**src/rtl/uart_rx_ctrl.sv**
```systemverilog
// uart_rx_ctrl: UART receiver for remote alarm commands.
//
// Decodes 8N1 frames from the asynchronous i_rx pin. Build with the
// UART_RX_PARITY_EN macro defined to receive 8E1/8O1 frames instead. A
// single-entry valid/ready buffer passes each accepted byte to the
// command decoder.
//
// Parameters:
//   CLK_FREQ    system clock in Hz
//   BAUD_RATE   line bit rate; CLK_FREQ/BAUD_RATE must be at least 4
//   PARITY_ODD  parity sense with UART_RX_PARITY_EN (0 = even, 1 = odd)
//
// Ports:
//   i_clk        system clock, rising edge
//   i_rst_n      asynchronous active-low reset
//   i_rx         serial line, idle high, asynchronous to i_clk
//   i_ready      consumer takes o_data when high together with o_valid
//   i_clr_err    synchronous clear of the sticky o_overrun flag
//   o_data       received byte (LSB first on the line)
//   o_valid      o_data holds an unconsumed byte
//   o_frame_err  1-cycle pulse: stop bit sampled low
//   o_parity_err 1-cycle pulse: parity mismatch (constant 0 without parity)
//   o_overrun    sticky: a byte completed while the buffer was full
//   o_busy       receiver FSM is not idle
module uart_rx_ctrl #(
  parameter int CLK_FREQ   = 100_000_000,
  parameter int BAUD_RATE  = 9600,
  parameter int PARITY_ODD = 0
) (
  input  logic       i_clk,
  input  logic       i_rst_n,
  input  logic       i_rx,
  input  logic       i_ready,
  input  logic       i_clr_err,
  output logic [7:0] o_data,
  output logic       o_valid,
  output logic       o_frame_err,
  output logic       o_parity_err,
  output logic       o_overrun,
  output logic       o_busy
);

  localparam int CLKS_PER_BIT = CLK_FREQ / BAUD_RATE;
  localparam int CNT_W        = $clog2(CLKS_PER_BIT);
  localparam logic [CNT_W-1:0] CNT_MID = CNT_W'(CLKS_PER_BIT / 2 - 1);
  localparam logic [CNT_W-1:0] CNT_END = CNT_W'(CLKS_PER_BIT - 1);

  typedef enum logic [2:0] {
    S_IDLE,
    S_START,
    S_DATA,
    S_PARITY,
    S_STOP
  } state_t;

  // Parity bit the transmitter should have sent for byte b.
  function automatic logic parity_expected(input logic [7:0] b);
    return (^b) ^ (PARITY_ODD != 0);
  endfunction

  state_t           state;
  logic [CNT_W-1:0] cnt;
  logic [2:0]       bit_idx;
  logic [7:0]       shift;
  logic             rx_meta_p0;
  logic             rx_s;
  logic             parity_bad;

  // ---- stage p0/p1: two-flop synchronizer, reset to the idle-high level
  always_ff @(posedge i_clk or negedge i_rst_n) begin
    if (!i_rst_n) begin
      rx_meta_p0 <= 1'b1;
      rx_s       <= 1'b1;
    end else begin
      rx_meta_p0 <= i_rx;
      rx_s       <= rx_meta_p0;
    end
  end

`ifdef UART_RX_PARITY_EN
  logic parity_err_q;
  assign o_parity_err = parity_err_q;
`else
  assign parity_bad   = 1'b0;
  assign o_parity_err = 1'b0;
`endif

  // ---- frame FSM, delivery buffer and status flags
  always_ff @(posedge i_clk or negedge i_rst_n) begin
    if (!i_rst_n) begin
      state       <= S_IDLE;
      cnt         <= '0;
      bit_idx     <= '0;
      shift       <= '0;
      o_data      <= '0;
      o_valid     <= 1'b0;
      o_frame_err <= 1'b0;
      o_overrun   <= 1'b0;
      o_busy      <= 1'b0;
`ifdef UART_RX_PARITY_EN
      parity_bad   <= 1'b0;
      parity_err_q <= 1'b0;
`endif
    end else begin
      o_frame_err <= 1'b0;
`ifdef UART_RX_PARITY_EN
      parity_err_q <= 1'b0;
`endif
      if (o_valid && i_ready) o_valid <= 1'b0;
      // A set later in this block overrides the clear.
      if (i_clr_err) o_overrun <= 1'b0;

      case (state)
        S_IDLE: begin
          if (!rx_s) begin
            state  <= S_START;
            cnt    <= '0;
            o_busy <= 1'b1;
          end
        end
        S_START: begin
          // Half a bit in: a line that went high again was a glitch.
          if (cnt == CNT_MID) begin
            cnt <= '0;
            if (!rx_s) begin
              state   <= S_DATA;
              bit_idx <= '0;
            end else begin
              state  <= S_IDLE;
              o_busy <= 1'b0;
            end
          end else begin
            cnt <= cnt + 1'b1;
          end
        end
        S_DATA: begin
          if (cnt == CNT_END) begin
            shift[bit_idx] <= rx_s;
            cnt            <= '0;
            bit_idx        <= bit_idx + 3'd1;
            if (bit_idx == 3'd7) begin
`ifdef UART_RX_PARITY_EN
              state <= S_PARITY;
`else
              state <= S_STOP;
`endif
            end
          end else begin
            cnt <= cnt + 1'b1;
          end
        end
`ifdef UART_RX_PARITY_EN
        S_PARITY: begin
          if (cnt == CNT_END) begin
            parity_bad <= (rx_s != parity_expected(shift));
            cnt        <= '0;
            state      <= S_STOP;
          end else begin
            cnt <= cnt + 1'b1;
          end
        end
`endif
        S_STOP: begin
          // Leaving at mid-stop leaves half a bit to catch the next start edge.
          if (cnt == CNT_END) begin
            cnt         <= '0;
            state       <= S_IDLE;
            o_busy      <= 1'b0;
            o_frame_err <= !rx_s;
`ifdef UART_RX_PARITY_EN
            parity_err_q <= parity_bad;
`endif
            if (rx_s && !parity_bad) begin
              if (!o_valid || i_ready) begin
                o_data  <= shift;
                o_valid <= 1'b1;
              end else begin
                o_overrun <= 1'b1;
              end
            end
          end else begin
            cnt <= cnt + 1'b1;
          end
        end
        default: begin
          state  <= S_IDLE;
          o_busy <= 1'b0;
        end
      endcase
    end
  end

endmodule
```
**config.mk**
```make
export PLATFORM = asap7
export DESIGN_NAME = uart_rx_ctrl
export DESIGN_NICKNAME = d
export VERILOG_FILES = /design/src/rtl/uart_rx_ctrl.sv
export SDC_FILE = /design/constraint.sdc
export NUM_CORES = 1
export LEC_CHECK = 0
export BUFFER_PORTS_ARGS = -buffer_cell BUFx2_ASAP7_75t_R
export CORE_AREA = 1 1 8.7 8.9
export CORNER = BC
export DETAILED_ROUTE_END_ITERATION = 6
export DIE_AREA = 0 0 9.7 9.9
export PLACE_DENSITY = 0.76
export SLEW_MARGIN = 20
export SYNTH_ARGS = -nofsm -noshare
export SYNTH_HDL_FRONTEND = slang
export SYNTH_SLANG_ARGS = --single-unit
```
**constraint.sdc**
```tcl
# times in ps, capacitances in fF
create_clock -name i_clk -period 260 [get_ports i_clk]
set_input_delay 52 -clock i_clk [delete_from_list [all_inputs] [get_ports i_clk]]
set_output_delay 52 -clock i_clk [all_outputs]
set_load 5 [all_outputs]
```
==> results of run 1 <==
layer usage:
layer	routed length, µm	up-vias
M7	0	-
M6	0	0
M5	12	0
M4	41	16
M3	296	98
M2	198	1185
M1	-	868
sequential cells by signal, summed over array words and instances (netlist names), 3 cells and up:
register	count
o_data	8
shift	8
bit_idx	3
cnt	14
state	3
cell usage after synthesis:
master,count,share of area
AND4x1_ASAP7_75t_R,4,0.012
BUFx3_ASAP7_75t_R,2,0.0051
NAND2x1_ASAP7_75t_R,8,0.021
AND2x4_ASAP7_75t_R,2,0.0086
AO211x2_ASAP7_75t_R,1,0.0069
OR2x2_ASAP7_75t_R,7,0.018
NOR2x1_ASAP7_75t_R,11,0.028
NAND3x1_ASAP7_75t_R,1,0.0047
OR3x1_ASAP7_75t_R,23,0.059
MAJx2_ASAP7_75t_R,1,0.0039
BUFx6f_ASAP7_75t_R,3,0.013
TIELOx1_ASAP7_75t_R,1,0.0013
OR4x1_ASAP7_75t_R,10,0.030
AOI21x1_ASAP7_75t_R,11,0.038
AND2x2_ASAP7_75t_R,16,0.041
DFFASRHQNx1_ASAP7_75t_R,42,0.47
OA211x2_ASAP7_75t_R,1,0.0034
OR4x2_ASAP7_75t_R,2,0.0069
OA21x2_ASAP7_75t_R,5,0.015
OAI21x1_ASAP7_75t_R,11,0.038
XNOR2x2_ASAP7_75t_R,4,0.019
XOR2x2_ASAP7_75t_R,1,0.0047
AND3x1_ASAP7_75t_R,12,0.031
BUFx4f_ASAP7_75t_R,1,0.0034
AO32x1_ASAP7_75t_R,2,0.0069
OR5x1_ASAP7_75t_R,4,0.014
AO21x1_ASAP7_75t_R,3,0.0077
AND5x1_ASAP7_75t_R,3,0.010
INVx1_ASAP7_75t_R,32,0.041
OA31x2_ASAP7_75t_R,2,0.013
TIEHIx1_ASAP7_75t_R,1,0.0013
AO22x1_ASAP7_75t_R,1,0.0039
OR3x4_ASAP7_75t_R,1,0.0039
BUFx2_ASAP7_75t_R,9,0.019
area by class of cell:
| cell class | instances | area [µm²] | area share |
|---|---|---|---|
| sequential | 42 | 15.9 | 0.412 |
| tie | 43 | 1.88 | 0.0487 |
| multi-input combinational | 147 | 15.2 | 0.394 |
| clock inverter | 3 | 0.496 | 0.0128 |
| inverter | 32 | 1.40 | 0.0363 |
| tap | 56 | 1.63 | 0.0423 |
| clock buffer | 5 | 0.365 | 0.00944 |
| timing repair buffer | 22 | 1.69 | 0.0438 |
kinds of logic (layout without fill, tap and decap cells):
group,count (synthesis),after routing,synth area share
buffers and inverters,47,62,0.0819
xor gates and xnor gates,5,5,0.0236
and+or+nand+nor,104,104,0.288
adders and majority gates,1,1,0.00386
DFF,42,42,0.468
AOI/OAI and AO/OA,37,37,0.132
other,2,43,0.00257
worst reg2reg max path: stages (launching register included):
cell and delay [ps]:
DFFASRHQNx1_ASAP7_75t_R 54, OR4x1_ASAP7_75t_R 32, OR5x1_ASAP7_75t_R 54, NOR2x1_ASAP7_75t_R 33
AND4x1_ASAP7_75t_R 52, AOI21x1_ASAP7_75t_R 13
power by group:
part,total (mW),internal (mW),switching [mW]
Combinational,0.0158,0.00197,0.0138
Clock,0.127,0.0358,0.0912
Sequential,0.156,0.156,0.000384
worst paths after layout:
| path | from | end | slack [ps] | cells after the start |
|---|---|---|---|---|
| max | cnt[1]$_DFFE_PN0P_ | o_data[7]$_DFFE_PN0P_ | 19 | 5 |
| min | i_rx | rx_meta_p0$_DFF_PN1_ | 6 | 1 |
| max reg2reg | cnt[1]$_DFFE_PN0P_ | o_data[7]$_DFFE_PN0P_ | 19 | 5 |
| min reg2reg | rx_meta_p0$_DFF_PN1_ | rx_s$_DFF_PN1_ | 32 | 1 |
| max in group asynchronous | i_rst_n | rx_s$_DFF_PN1_ | 175 | 1 |
| min in group asynchronous | i_rst_n | cnt[3]$_DFFE_PN0P_ | 29 | 1 |
through the flow:
| step | hold WS (ps) | setup slack [ps] | total power [mW] |
|---|---|---|---|
| finish | 6.12 | 19.2 | 0.299 |
| global route | 3.07 | 9.01 | 0.309 |
| CTS | 5.51 | 19.4 | 0.302 |
| detailed placement | 31.5 | 22.0 | 0.177 |
| global placement | 31.2 | 26.4 | 0.177 |
| floorplan | 26.2 | 40.2 | 0.170 |
==> results.md, run 1 <==
- The flow ran to the end, and the final reports show no timing, DRC or antenna violations.
- The remaining routing DRC violations is 0.
- The clock transition at the registers of the reported paths is 31 ps.
- TritonCTS built the clock tree.
- Counting every instance in the synthesized netlist gives 238.
- The area of placed instances is 37.7 µm².
- The HPWL after detailed placement is 412 µm.
- The floorplan step defined a die boundary enclosing 96.0 µm².
- Synthesis inferred 42 register bits.
- The wire length after detailed routing is 549 µm.
- The horizontal extent of the die is 9.70 µm.
- In this run the number of H-tree levels came out at 2.
- The worst IR drop on VDD is 0.00240 V.
- In the global route stage, overall resource usage came out at 0.0743.
- The routed via count divided by cell count is 6.19.
- The count of hold buffers inserted by post-cts repair is 0.
- On the critical path the largest part of the delay comes from simple AND/OR/NAND/NOR gates.
- The final count of hold timing violations was 0.
- The filler cell count in the final layout is 313.
- The share of the cycle needed by the critical path after routing is 0.926.
- The total negative slack is 0 ps.
- The leakage dissipation is 19.7 nW.
- The post-CTS repair timing setup buffer count is 0.
- Input and output buffers added on the ports amount to 16.
- The data required time of the critical path is 298 ps.
- Setup repair after global routing left no endpoint under its margin.
- Together, buffers and inverters on the worst path number 0.
- The post-synthesis area per instance is 0.143 µm².
- The type of element capturing the critical path is a register.
- The clock latency on the worst-skew pair is 41 ps.
- At the end of routability-driven placement, the weighted congestion stood at 0.553.
- Max-cap violations in this run came to 0.
- Dividing the detail-routed wire length by the instance count gives 1.57 µm.
- The floorplan step defined a core boundary enclosing 58.0 µm².
- The largest stage delay on the critical path is 54 ps.
- Including well taps, the total number of placed cells is 342.
- At the pin with the least slew margin, the transition time is 141 ps.
- Row generation in the floorplan step produced 28 rows.
- For this design the top-level I/O count stands at 18.
- The cell at the root of the clock tree is BUFx2_ASAP7_75t_R.
- Post-CTS repair changed the size of 0 cells.
- The slowest stage of the critical path is the DFFASRHQNx1_ASAP7_75t_R cell.
- The number of DRC markers after the initial detailed-route iteration is 7.
- By startpoint and endpoint, the worst setup path is classified as register to register.
- The final non-filler cell area is 38.6 µm².
- The worst setup path is launched from a register.
- The total overflow left after global routing is 0.
- For this run, the register share of the synthesized area comes to 0.468.
- STA puts the critical path data arrival time at 278 ps.
- The number of slew-limit violations in the final report is 0.
- In the final design database the tool counted 298 nets.
- The detailed-router iteration count before antenna repair is 3.
- The worst hold path class is input pin to register.
- The M3 track demand over resource is 0.169.
- The buffer depth of the longest clock path is 2.
- The number of global-route vias before repair is 2114.
- The count of nets left with antenna violations after detail routing is 0.
- The number of different library cells in the post-synthesis netlist is 34.
- The count of yosys warnings during synthesis is 1.
- The die extent in y is 9.90 µm.
- The synthesis-to-finish area growth is 13.5%.
- The busiest metal layer after global routing is M3.
- For this run, global-route usage on M2 was measured as 0.148.
- The ratio of total power to cell area is 7740 nW/µm².
- Once layout is complete, the cells apart from fillers number 350.
- Subtracting the final worst setup slack from the clock period gives 241 ps.
- Of all nets on the critical path, the largest fanout is 9.
- Entering global routing, the biggest net connects 43 pins.
- For this run, global-route usage on M4 was measured as 0.0219.
- Derived from the worst setup path, the maximum achievable clock frequency is 4150 MHz.
- The final setup skew is 4.08 ps.
- The fraction of final layout cells sized beyond drive strength 1 is 0.248.
- The vias after detailed routing is 2167.
- The total setup violations reported at the end of the flow is 0.
- The starting density of the core is 0.587.
- The signal on the critical path passes through OR4x1 > OR5x1 > NOR2x1 > AND4x1 > AOI21x1.
- The total number of clock tree sinks is 42.
- TritonCTS created 5 clock buffers.
- In the layout the commonest cells are DFFASRHQNx1_ASAP7_75t_R (42), TIEHIx1_ASAP7_75t_R (42), INVx1_ASAP7_75t_R (32), OR3x1_ASAP7_75t_R (23), BUFx2_ASAP7_75t_R (21).
- In this run the cell area of the synthesized design comes to 34.0 µm².
- The wire length of the first global-routing pass is 935 µm.
- The tightest slew margin relative to the limit is 0.561.
- Once layout is complete, the utilization of the core stands at 0.666.
- The number of antenna diodes in the final layout is 0.
No activity file was read; power rests on OpenSTA's default activity.
==> run 2: changes to the inputs <==
- ABC_AREA: default -> 1
- CORE_AREA: 1 1 8.7 8.9 -> 1 1 9.4 9.6
- DIE_AREA: 0 0 9.7 9.9 -> 0 0 10.4 10.6
- GPL_ROUTABILITY_DRIVEN: default -> 0
==> run 2 against run 1 <==
  * Fmax increased by 11%
  * Combinational power increased by 63%
  * Core utilization decreased by 0.44 points
  * Design area increased by 20%
  * Sequential power about the same
  * Total power increased by 15%
  * Die area increased by 15%
  * Critical path depth increased by 3
  * Critical path type unchanged
  * Critical endpoint is now cnt[9]$_DFFE_PN0P_
  * Largest cell class is now multi-input gates
==> results.md, run 2 <==
- The level count of the clock H-tree is 2 (unchanged).
- The library cell used most frequently in the layout, excluding fill and tap cells, is INVx1_ASAP7_75t_R.
- The number of global-route vias before repair is 2359 (+12%).
- Setup repair after global routing left no endpoint under its margin.
- The XOR/XNOR share of the synthesized area was 0.0275 (+0.00389).
- The detailed-router iteration count before antenna repair is 3 (unchanged).
- The wire length of the first global-routing pass is 1.07 mm (+15%).
- After synthesis, the largest family of logic cells by area is simple AND/OR/NAND/NOR gates.
- The overall power of the completed layout is 0.344 mW (+15%).
- The number of different library cells in the post-synthesis netlist is 30 (-12%).
- DFFASRHQNx1_ASAP7_75t_R takes more of the synthesized area than any other cell.
- The number of buffers created by CTS is 5 (unchanged).
- The critical path goes through NOR2x2 > NAND2x2 > NOR2x2 > NAND3x2 > NAND2x2 > NAND2x2 > NOR2x2 > NOR2x1.
- The share of synthesized area occupied by flip-flops and latches is 0.389 (-0.0786).
- The summed instance area of the synthesized netlist is 40.9 µm² (+20%).
- The placed instance count was 420 (+23%).
- The final worst hold slack is 7.50 ps (+1.38 ps).
- The tree is rooted in a BUFx2_ASAP7_75t_R.
- The number of DRC markers after the initial detailed-route iteration is 37 (+30).
- The total negative slack is 0 ps (unchanged).
- The routed via count divided by cell count is 5.75 (-7.2%).
- The count of hold buffers inserted by post-cts repair is 0 (unchanged).
- The slowest stage cell on the critical path is DFFASRHQNx1_ASAP7_75t_R.
- The worst setup slack after placement is 50.0 ps (+28.0 ps).
- The total setup violations reported at the end of the flow is 0 (unchanged).
- The highest layer touched by signal routing is M5.
- The element type at the critical path start is a register.
- The simple-gate area share of the yosys netlist is 0.391 (+0.103).
- The data required time of the critical path came to 286 ps (-11 ps).
- The horizontal extent of the die came to 10.4 µm (+7.2%).
- The arithmetic-cell share of the synthesized area counting full adders, half adders and majority gates came to 0.00321 (-0.000648).
- The number of stages on the worst hold path is 1 (unchanged).
- The total track usage was 0.0740 (-0.000266).
- The floorplan die area is 110 µm² (+15%).
- The synthesis-stage register bit count is 42 (unchanged).
- The post-synthesis area per instance is 0.135 µm² (-5.6%).
- The ratio of total power to cell area is 7410 nW/µm² (-4.2%).
- The tightest slew margin relative to the limit is 0.534 (-0.0265).
- The leakage dissipation was 23.1 nW (+17%).
- The area growth from synthesis to layout is 13.4%.
- The number of slew-limit violations in the final report is 0 (unchanged).
- The count of yosys warnings during synthesis was 1 (unchanged).
- The post-CTS repair timing setup buffer count is 0 (unchanged).
- The register with the most flip-flops is cnt.
- The count of input and output buffers was 16 (unchanged).
- The depth of the worst register-to-register path came to 8 (+3).
- The commonest cells after synthesis are INVx1_ASAP7_75t_R (54), NAND2x1_ASAP7_75t_R (43), DFFASRHQNx1_ASAP7_75t_R (42).
- The total number of clock tree sinks is 42 (unchanged).
- TritonCTS built the clock tree.
- The worst setup slack after layout is 44.0 ps (+24.8 ps).
- The critical path is of the register to register type.
- The remaining routing DRC violations is 0 (unchanged).
- The post-detailed-route wirelength per cell is 1.43 µm (-8.8%).
- The largest registers in the layout are cnt x14, o_data x8, shift x8.
- Sorting the synthesized cells by area gives the leading types as DFFASRHQNx1_ASAP7_75t_R (39%), NAND2x1_ASAP7_75t_R (9.2%), NAND3x1_ASAP7_75t_R (7.1%), NOR2x1_ASAP7_75t_R (6.6%), OAI21x1_ASAP7_75t_R (6.6%).
- The total of max-cap violations came to 0 (unchanged).
- In the post-synthesis netlist, the cell with the most instances is INVx1_ASAP7_75t_R.
- The antenna cell count was 0 (unchanged).
- The vias after detailed routing came to 2460 (+14%).
- The share of Yosys cell area claimed by the top area cell type is 0.389 (-0.0786).
- The final critical delay including setup and external delays is 216 ps (-24.8 ps).
- STA classifies the critical path endpoint as a register.
- The count of nets left with antenna violations after detail routing came to 0 (unchanged).
- The wire length after detailed routing is 612 µm (+11%).
- The main flop type after synthesis is DFFASRHQNx1_ASAP7_75t_R.
- The transition time at the pin with the least slew margin is 149 ps (+8.48 ps).
- The number of primary I/O pins is 18 (unchanged).
- The HPWL after detailed placement is 498 µm (+21%).
- The fraction of final layout cells sized beyond drive strength 1 is 0.199 (-0.0488).
- The M3 wirelength from detailed routing came to 298 µm (+0.68%).
- The clock transition at the registers of the reported paths is 29 ps (-3 ps).
- The post-CTS resize count came to 0 (unchanged).
- The arrival time of the worst setup path is 242 ps (-36 ps).
- The clock latency on the worst-skew pair is 40 ps (about the same).
- The share of the cycle needed by the critical path after routing was 0.831 (-0.0953).
- The area of the core is 70.1 µm² (+21%).
- The remaining global-route overflow is 0 (unchanged).
- The length of routed M4 wiring is 56 µm (+37%).
- The largest stage delay on the critical path is 60 ps (+6 ps).
- The share of async-settable or async-resettable flops after synthesis came to 1.00 (unchanged).
- The maximum fanout encountered on the critical timing path is 10 (+1).
- The post-route M2 wirelength came to 249 µm (+26%).
- The maximum clock frequency is 4630 MHz (+11%).
- The buffer depth of the longest clock path came to 2 (unchanged).
- The top cell types in the final layout, fill and taps aside, are INVx1_ASAP7_75t_R (54), NAND2x1_ASAP7_75t_R (43), DFFASRHQNx1_ASAP7_75t_R (42), TIEHIx1_ASAP7_75t_R (42), NOR2x1_ASAP7_75t_R (31).
- The final setup skew came to 3.93 ps (-0.149 ps).
- The final count of hold timing violations is 0 (unchanged).
- The worst IR drop on VDD is 0.00287 V (+19%).
- The flip-flop count of the largest register, all copies and words added is 14 (unchanged).
- The worst hold path belongs to the class input pin to register.
- The die extent in y is 10.6 µm (+7.1%).
- The placement row count is 31 (+11%).
- The number of non-filler instances in the completed layout was 428 (+22%).
- The number of nets in the final layout is 370 (+24%).
- The flow ran to the end, and the final reports show no timing, DRC or antenna violations.
- The complex-gate fraction of the synthesized area was 0.108 (-0.0236).
- The largest net degree at the start of global routing is 43 (unchanged).
- The number of instances in the synthesized netlist came to 303 (+27%).
- The starting density of the core is 0.584 (-0.00322).
## run 2: cell count changes in the layout (fill, tap and decap cells not counted), sizes merged, moves of 7 or more
cell,delta
AND2,-10
INV,+28
NAND2,+44
NAND3,+18
NOR2,+29
OAI21,+12
OR2,-7
OR3,-24
OR4,-11
## run 2: kinds of logic after synthesis
logic type               after synthesis
AO/OA/AOI/OAI                         40
XOR/XNOR                               7
adder cells (fa/ha/maj)                1
buffers and inverters                 65
flip-flops                            42
other                                  2
AND/OR/NAND/NOR                      146
## run 2: path summary, 6_finish.rpt
path                                           start                      to  slack [ps]
worst max-delay path              cnt[3]$_DFFE_PN0P_      cnt[9]$_DFFE_PN0P_          44
worst min-delay path                            i_rx    rx_meta_p0$_DFF_PN1_           8
worst max register to register    cnt[3]$_DFFE_PN0P_      cnt[9]$_DFFE_PN0P_          44
worst min register to register  rx_meta_p0$_DFF_PN1_          rx_s$_DFF_PN1_          32
max in group asynchronous                    i_rst_n    rx_meta_p0$_DFF_PN1_         175
min in group asynchronous                    i_rst_n  bit_idx[1]$_DFFE_PN0P_          33
## run 2: per-layer routing
metal | vias to the layer above | track usage
M1 | 1013 | -
M2 | 1336 | 0.176
M3 | 102 | 0.149
M4 | 9 | 0.0196
M5 | 0 | 0.0154
M6 | 0 | 0
M7 | - | 0
## run 2: stage by stage
step,utilization,area [µm²]
after floorplan,-,42.7
after global placement,0.649,45.4
after detailed placement,0.649,45.4
after CTS,0.662,46.3
after global routing,0.662,46.3
final,0.662,46.3
## run 2: cell type report
class	instances	area, µm²
multi-input cells	194	21.7
repair buffers	18	1.34
clock inverters	1	0.0729
tie cells	43	1.88
inverters	61	2.81
clock buffers	7	0.831
well taps	62	1.81
flip-flops and latches	42	15.9
fillers	398	23.7
## run 2: power breakdown
group	internal [mW]	switching, mW	leakage, nW	total (mW)
clock network	0.0804	0.0800	0.723	0.160
logic	0.00559	0.0201	17.9	0.0257
registers	0.155	0.00252	4.50	0.157
## run 2: critical path, delay by kind of cell, from the launching register on
family | cells | cell delay (ps)
AND/OR/NAND/NOR | 8 | 136
flip-flops | 1 | 60
==> run 3: changes to the inputs <==
- CORE_AREA: 1 1 9.4 9.6 -> 1 1 9.8 10
- DIE_AREA: 0 0 10.4 10.6 -> 0 0 10.8 11
- PLACE_DENSITY: 0.76 -> 0.73
- clock period: 260 -> 195 ps (I/O delays scaled with it)
==> run 3 against run 2 <==
  * Combinational power increased by 40%
  * Worst setup slack worse by 41 ps
  * Fmax is 13% higher
  * Flip-flop and latch count unchanged
  * Largest power group is now sequential cells
==> results.md, run 3 (same netlist as run 2, synthesis figures left out) <==
- The antenna cell count was 0 (unchanged).
- The wire length of the first global-routing pass is 1.12 mm (+4.0%).
- The area of the core is 77.9 µm² (+11%).
- Setup repair after global routing could not meet its margin everywhere.
- The number of non-filler instances in the completed layout is 474 (+11%).
- The data required time of the critical path is 223 ps (-63 ps).
- The worst setup path is of the register to register kind.
- The HPWL after detailed placement is 539 µm (+8.3%).
- The register with the most flip-flops is cnt.
- The number of DRC markers after the initial detailed-route iteration is 74 (+100%).
- The die extent in y is 11 µm (+3.8%).
- The library cells used most frequently in the layout, excluding fill and tap cells, are INVx1_ASAP7_75t_R (52), NAND2x1_ASAP7_75t_R (42), DFFASRHQNx1_ASAP7_75t_R (42), TIEHIx1_ASAP7_75t_R (42), BUFx3_ASAP7_75t_R (36).
- Leaving out fill and tap cells, the most frequent cell in the layout is INVx1_ASAP7_75t_R.
- The worst register-to-register path begins at cnt[8]$_DFFE_PN0P_.
- The level count of the clock H-tree is 2 (unchanged).
- The post-detailed-route wirelength per cell is 1.45 µm (+1.5%).
- The total track usage is 0.0724 (-0.00160).
- The starting density of the core is 0.524 (-0.0591).
- The cell with the most instances on the worst path is NAND2x2_ASAP7_75t_R.
- The largest net degree at the start of global routing is 25 (-42%).
- The min-delay analysis places its worst path in the category input pin to asynchronous set/reset pin.
- The wire length after detailed routing is 688 µm (+12%).
- The leakage dissipation came to 29.1 nW (+26%).
- The final critical delay including setup and external delays is 192 ps (-24.1 ps).
- The clock transition at the registers of the reported paths is 34 ps (+5 ps).
- The placed instance count is 448 (+6.7%).
- The vias after detailed routing was 2710 (+10%).
- The number of global-route vias before repair was 2502 (+6.1%).
- The placement row count is 33 (+6.5%).
- The flip-flop count of the largest register, all copies and words added was 14 (unchanged).
- The number of primary I/O pins is 18 (unchanged).
- The ratio of total power to cell area is 8230 nW/µm² (+11%).
- The remaining routing DRC violations is 0 (unchanged).
- The arrival time of the worst setup path is 220 ps (-22 ps).
- The total negative slack is 0 ps (unchanged).
- The total number of clock tree sinks came to 42 (unchanged).
- The horizontal extent of the die is 10.8 µm (+3.8%).
- The maximum fanout encountered on the critical timing path is 4 (-6).
- The count of nets left with antenna violations after detail routing was 0 (unchanged).
- The worst IR drop on VDD is 0.00386 V (+35%).
- The synthesis-to-finish area growth is 24.1%.
- On the critical path, the stage with the largest delay is an instance of DFFASRHQNx1_ASAP7_75t_R.
- The worst reg2reg path endpoint is shift[3]$_DFFE_PN0P_.
- In the final layout, the registers with the most flip-flops are cnt x14, o_data x8, shift x8.
- The maximum clock frequency is 5210 MHz (+13%).
- The flow ran to the end, and the final reports show no timing, DRC or antenna violations.
- The routed via count divided by cell count came to 5.72 (-0.53%).
- The overall power of the completed layout was 0.417 mW (+21%).
- The fraction of final layout cells sized beyond drive strength 1 is 0.299 (+0.0996).
- The number of buffers created by CTS is 5 (unchanged).
- The final count of hold timing violations came to 0 (unchanged).
- The type of element capturing the critical path is a register.
- The detailed-router iteration count before antenna repair is 3 (unchanged).
- The total setup violations reported at the end of the flow came to 0 (unchanged).
- The CTS tree is built.
- The number of slew-limit violations in the final report is 0 (unchanged).
- The transition time at the pin with the least slew margin came to 72.4 ps (-76.7 ps).
- The clock latency on the worst-skew pair came to 42 ps (+2 ps).
- The element type at the critical path start is a register.
- The share of the cycle needed by the critical path after routing came to 0.984 (+0.153).
- The utilization of the core after routing was 0.651 (-0.0106).
- The buffer depth of the longest clock path is 2 (unchanged).
- The register-to-register path setup slack is 3 ps (-41 ps).
- The floorplan die area was 119 µm² (+7.8%).
- The critical path goes through NAND2x2 > NOR3x2 > NAND2x2 > NOR2x2 > BUFx6f > NAND3x2 > OAI21x1 > NAND2x1.
- The tree is rooted in a BUFx2_ASAP7_75t_R.
- The depth of the worst register-to-register path is 8 (unchanged).
- The number of nets in the final layout came to 412 (+11%).
- The remaining global-route overflow is 0 (unchanged).
- The final setup skew is 4.84 ps (+0.908 ps).
- The largest stage delay on the critical path is 59 ps (about the same).
- The tightest slew margin relative to the limit is 0.774 (+0.240).
- The area of placed instances was 47.8 µm² (+5.2%).
- The filler cell count in the final layout is 415 (+4.3%).
- The total of max-cap violations is 0 (unchanged).
- The final non-filler cell area is 50.7 µm² (+9.5%).
- The count of input and output buffers is 16 (unchanged).
-- run 3: report_power, final --
part           switching, mW  internal, mW
combinational         0.0273       0.00877
sequential           0.00326         0.206
clock                  0.123        0.0483
-- run 3: critical path: cells and delay by family (launching register included) --
family / cells / cell delay, ps
AOI/OAI and AO/OA: 1 / 11
DFF: 1 / 59
and+or+nand+nor: 6 / 89
buffers and inverters: 1 / 16
-- run 3: layout make-up --
type | count | area, µm² | share of cell area
clock buffers | 5 | 0.365 | 0.00718
clock inverters | 3 | 0.292 | 0.00575
inverters | 61 | 2.86 | 0.0563
multi-input cells | 196 | 22.4 | 0.441
flip-flops and latches | 42 | 15.9 | 0.314
well taps | 66 | 1.92 | 0.0379
tie cells | 43 | 1.88 | 0.0371
repair buffers | 58 | 5.12 | 0.101
-- run 3: worst max path at each step --
stage	cells after the start	endpoint	start
after floorplan	8	cnt[0]$_DFFE_PN0P_	cnt[3]$_DFFE_PN0P_
after global placement	8	o_data[3]$_DFFE_PN0P_	cnt[12]$_DFFE_PN0P_
after detailed placement	8	o_data[4]$_DFFE_PN0P_	cnt[12]$_DFFE_PN0P_
after CTS	9	o_data[4]$_DFFE_PN0P_	cnt[0]$_DFFE_PN0P_
after global routing	8	shift[3]$_DFFE_PN0P_	cnt[8]$_DFFE_PN0P_
final	8	shift[3]$_DFFE_PN0P_	cnt[8]$_DFFE_PN0P_
-- run 3: stage by stage --
step / worst slack, ps / hold WS, ps
6_report: 3.09 / 1.47
5_1_grt: -3.70 / 0.898
4_1_cts: 0.191 / 2.62
3_5_place_dp: 2.80 / 31.9
3_3_place_gp: 4.05 / 31.4
2_1_floorplan: -0.329 / 13.2
-- run 3: what timing repair did --
item / CTS / global route
hold buffers: 1 / 0
setup endpoints to repair: 3 / 31
gates resized for setup: 0 / 12
setup buffers: 3 / 12
cloned: 1 / 1
pin swaps: 2 / 17
hold endpoints to repair: 1 / 0
-- run 3: metal layers --
metal / track usage / wire [µm]
M2: 0.177 / 270
M3: 0.144 / 344
M4: 0.0196 / 65
M5: 0.0140 / 7
M6: 0 / 0
M7: 0 / 0
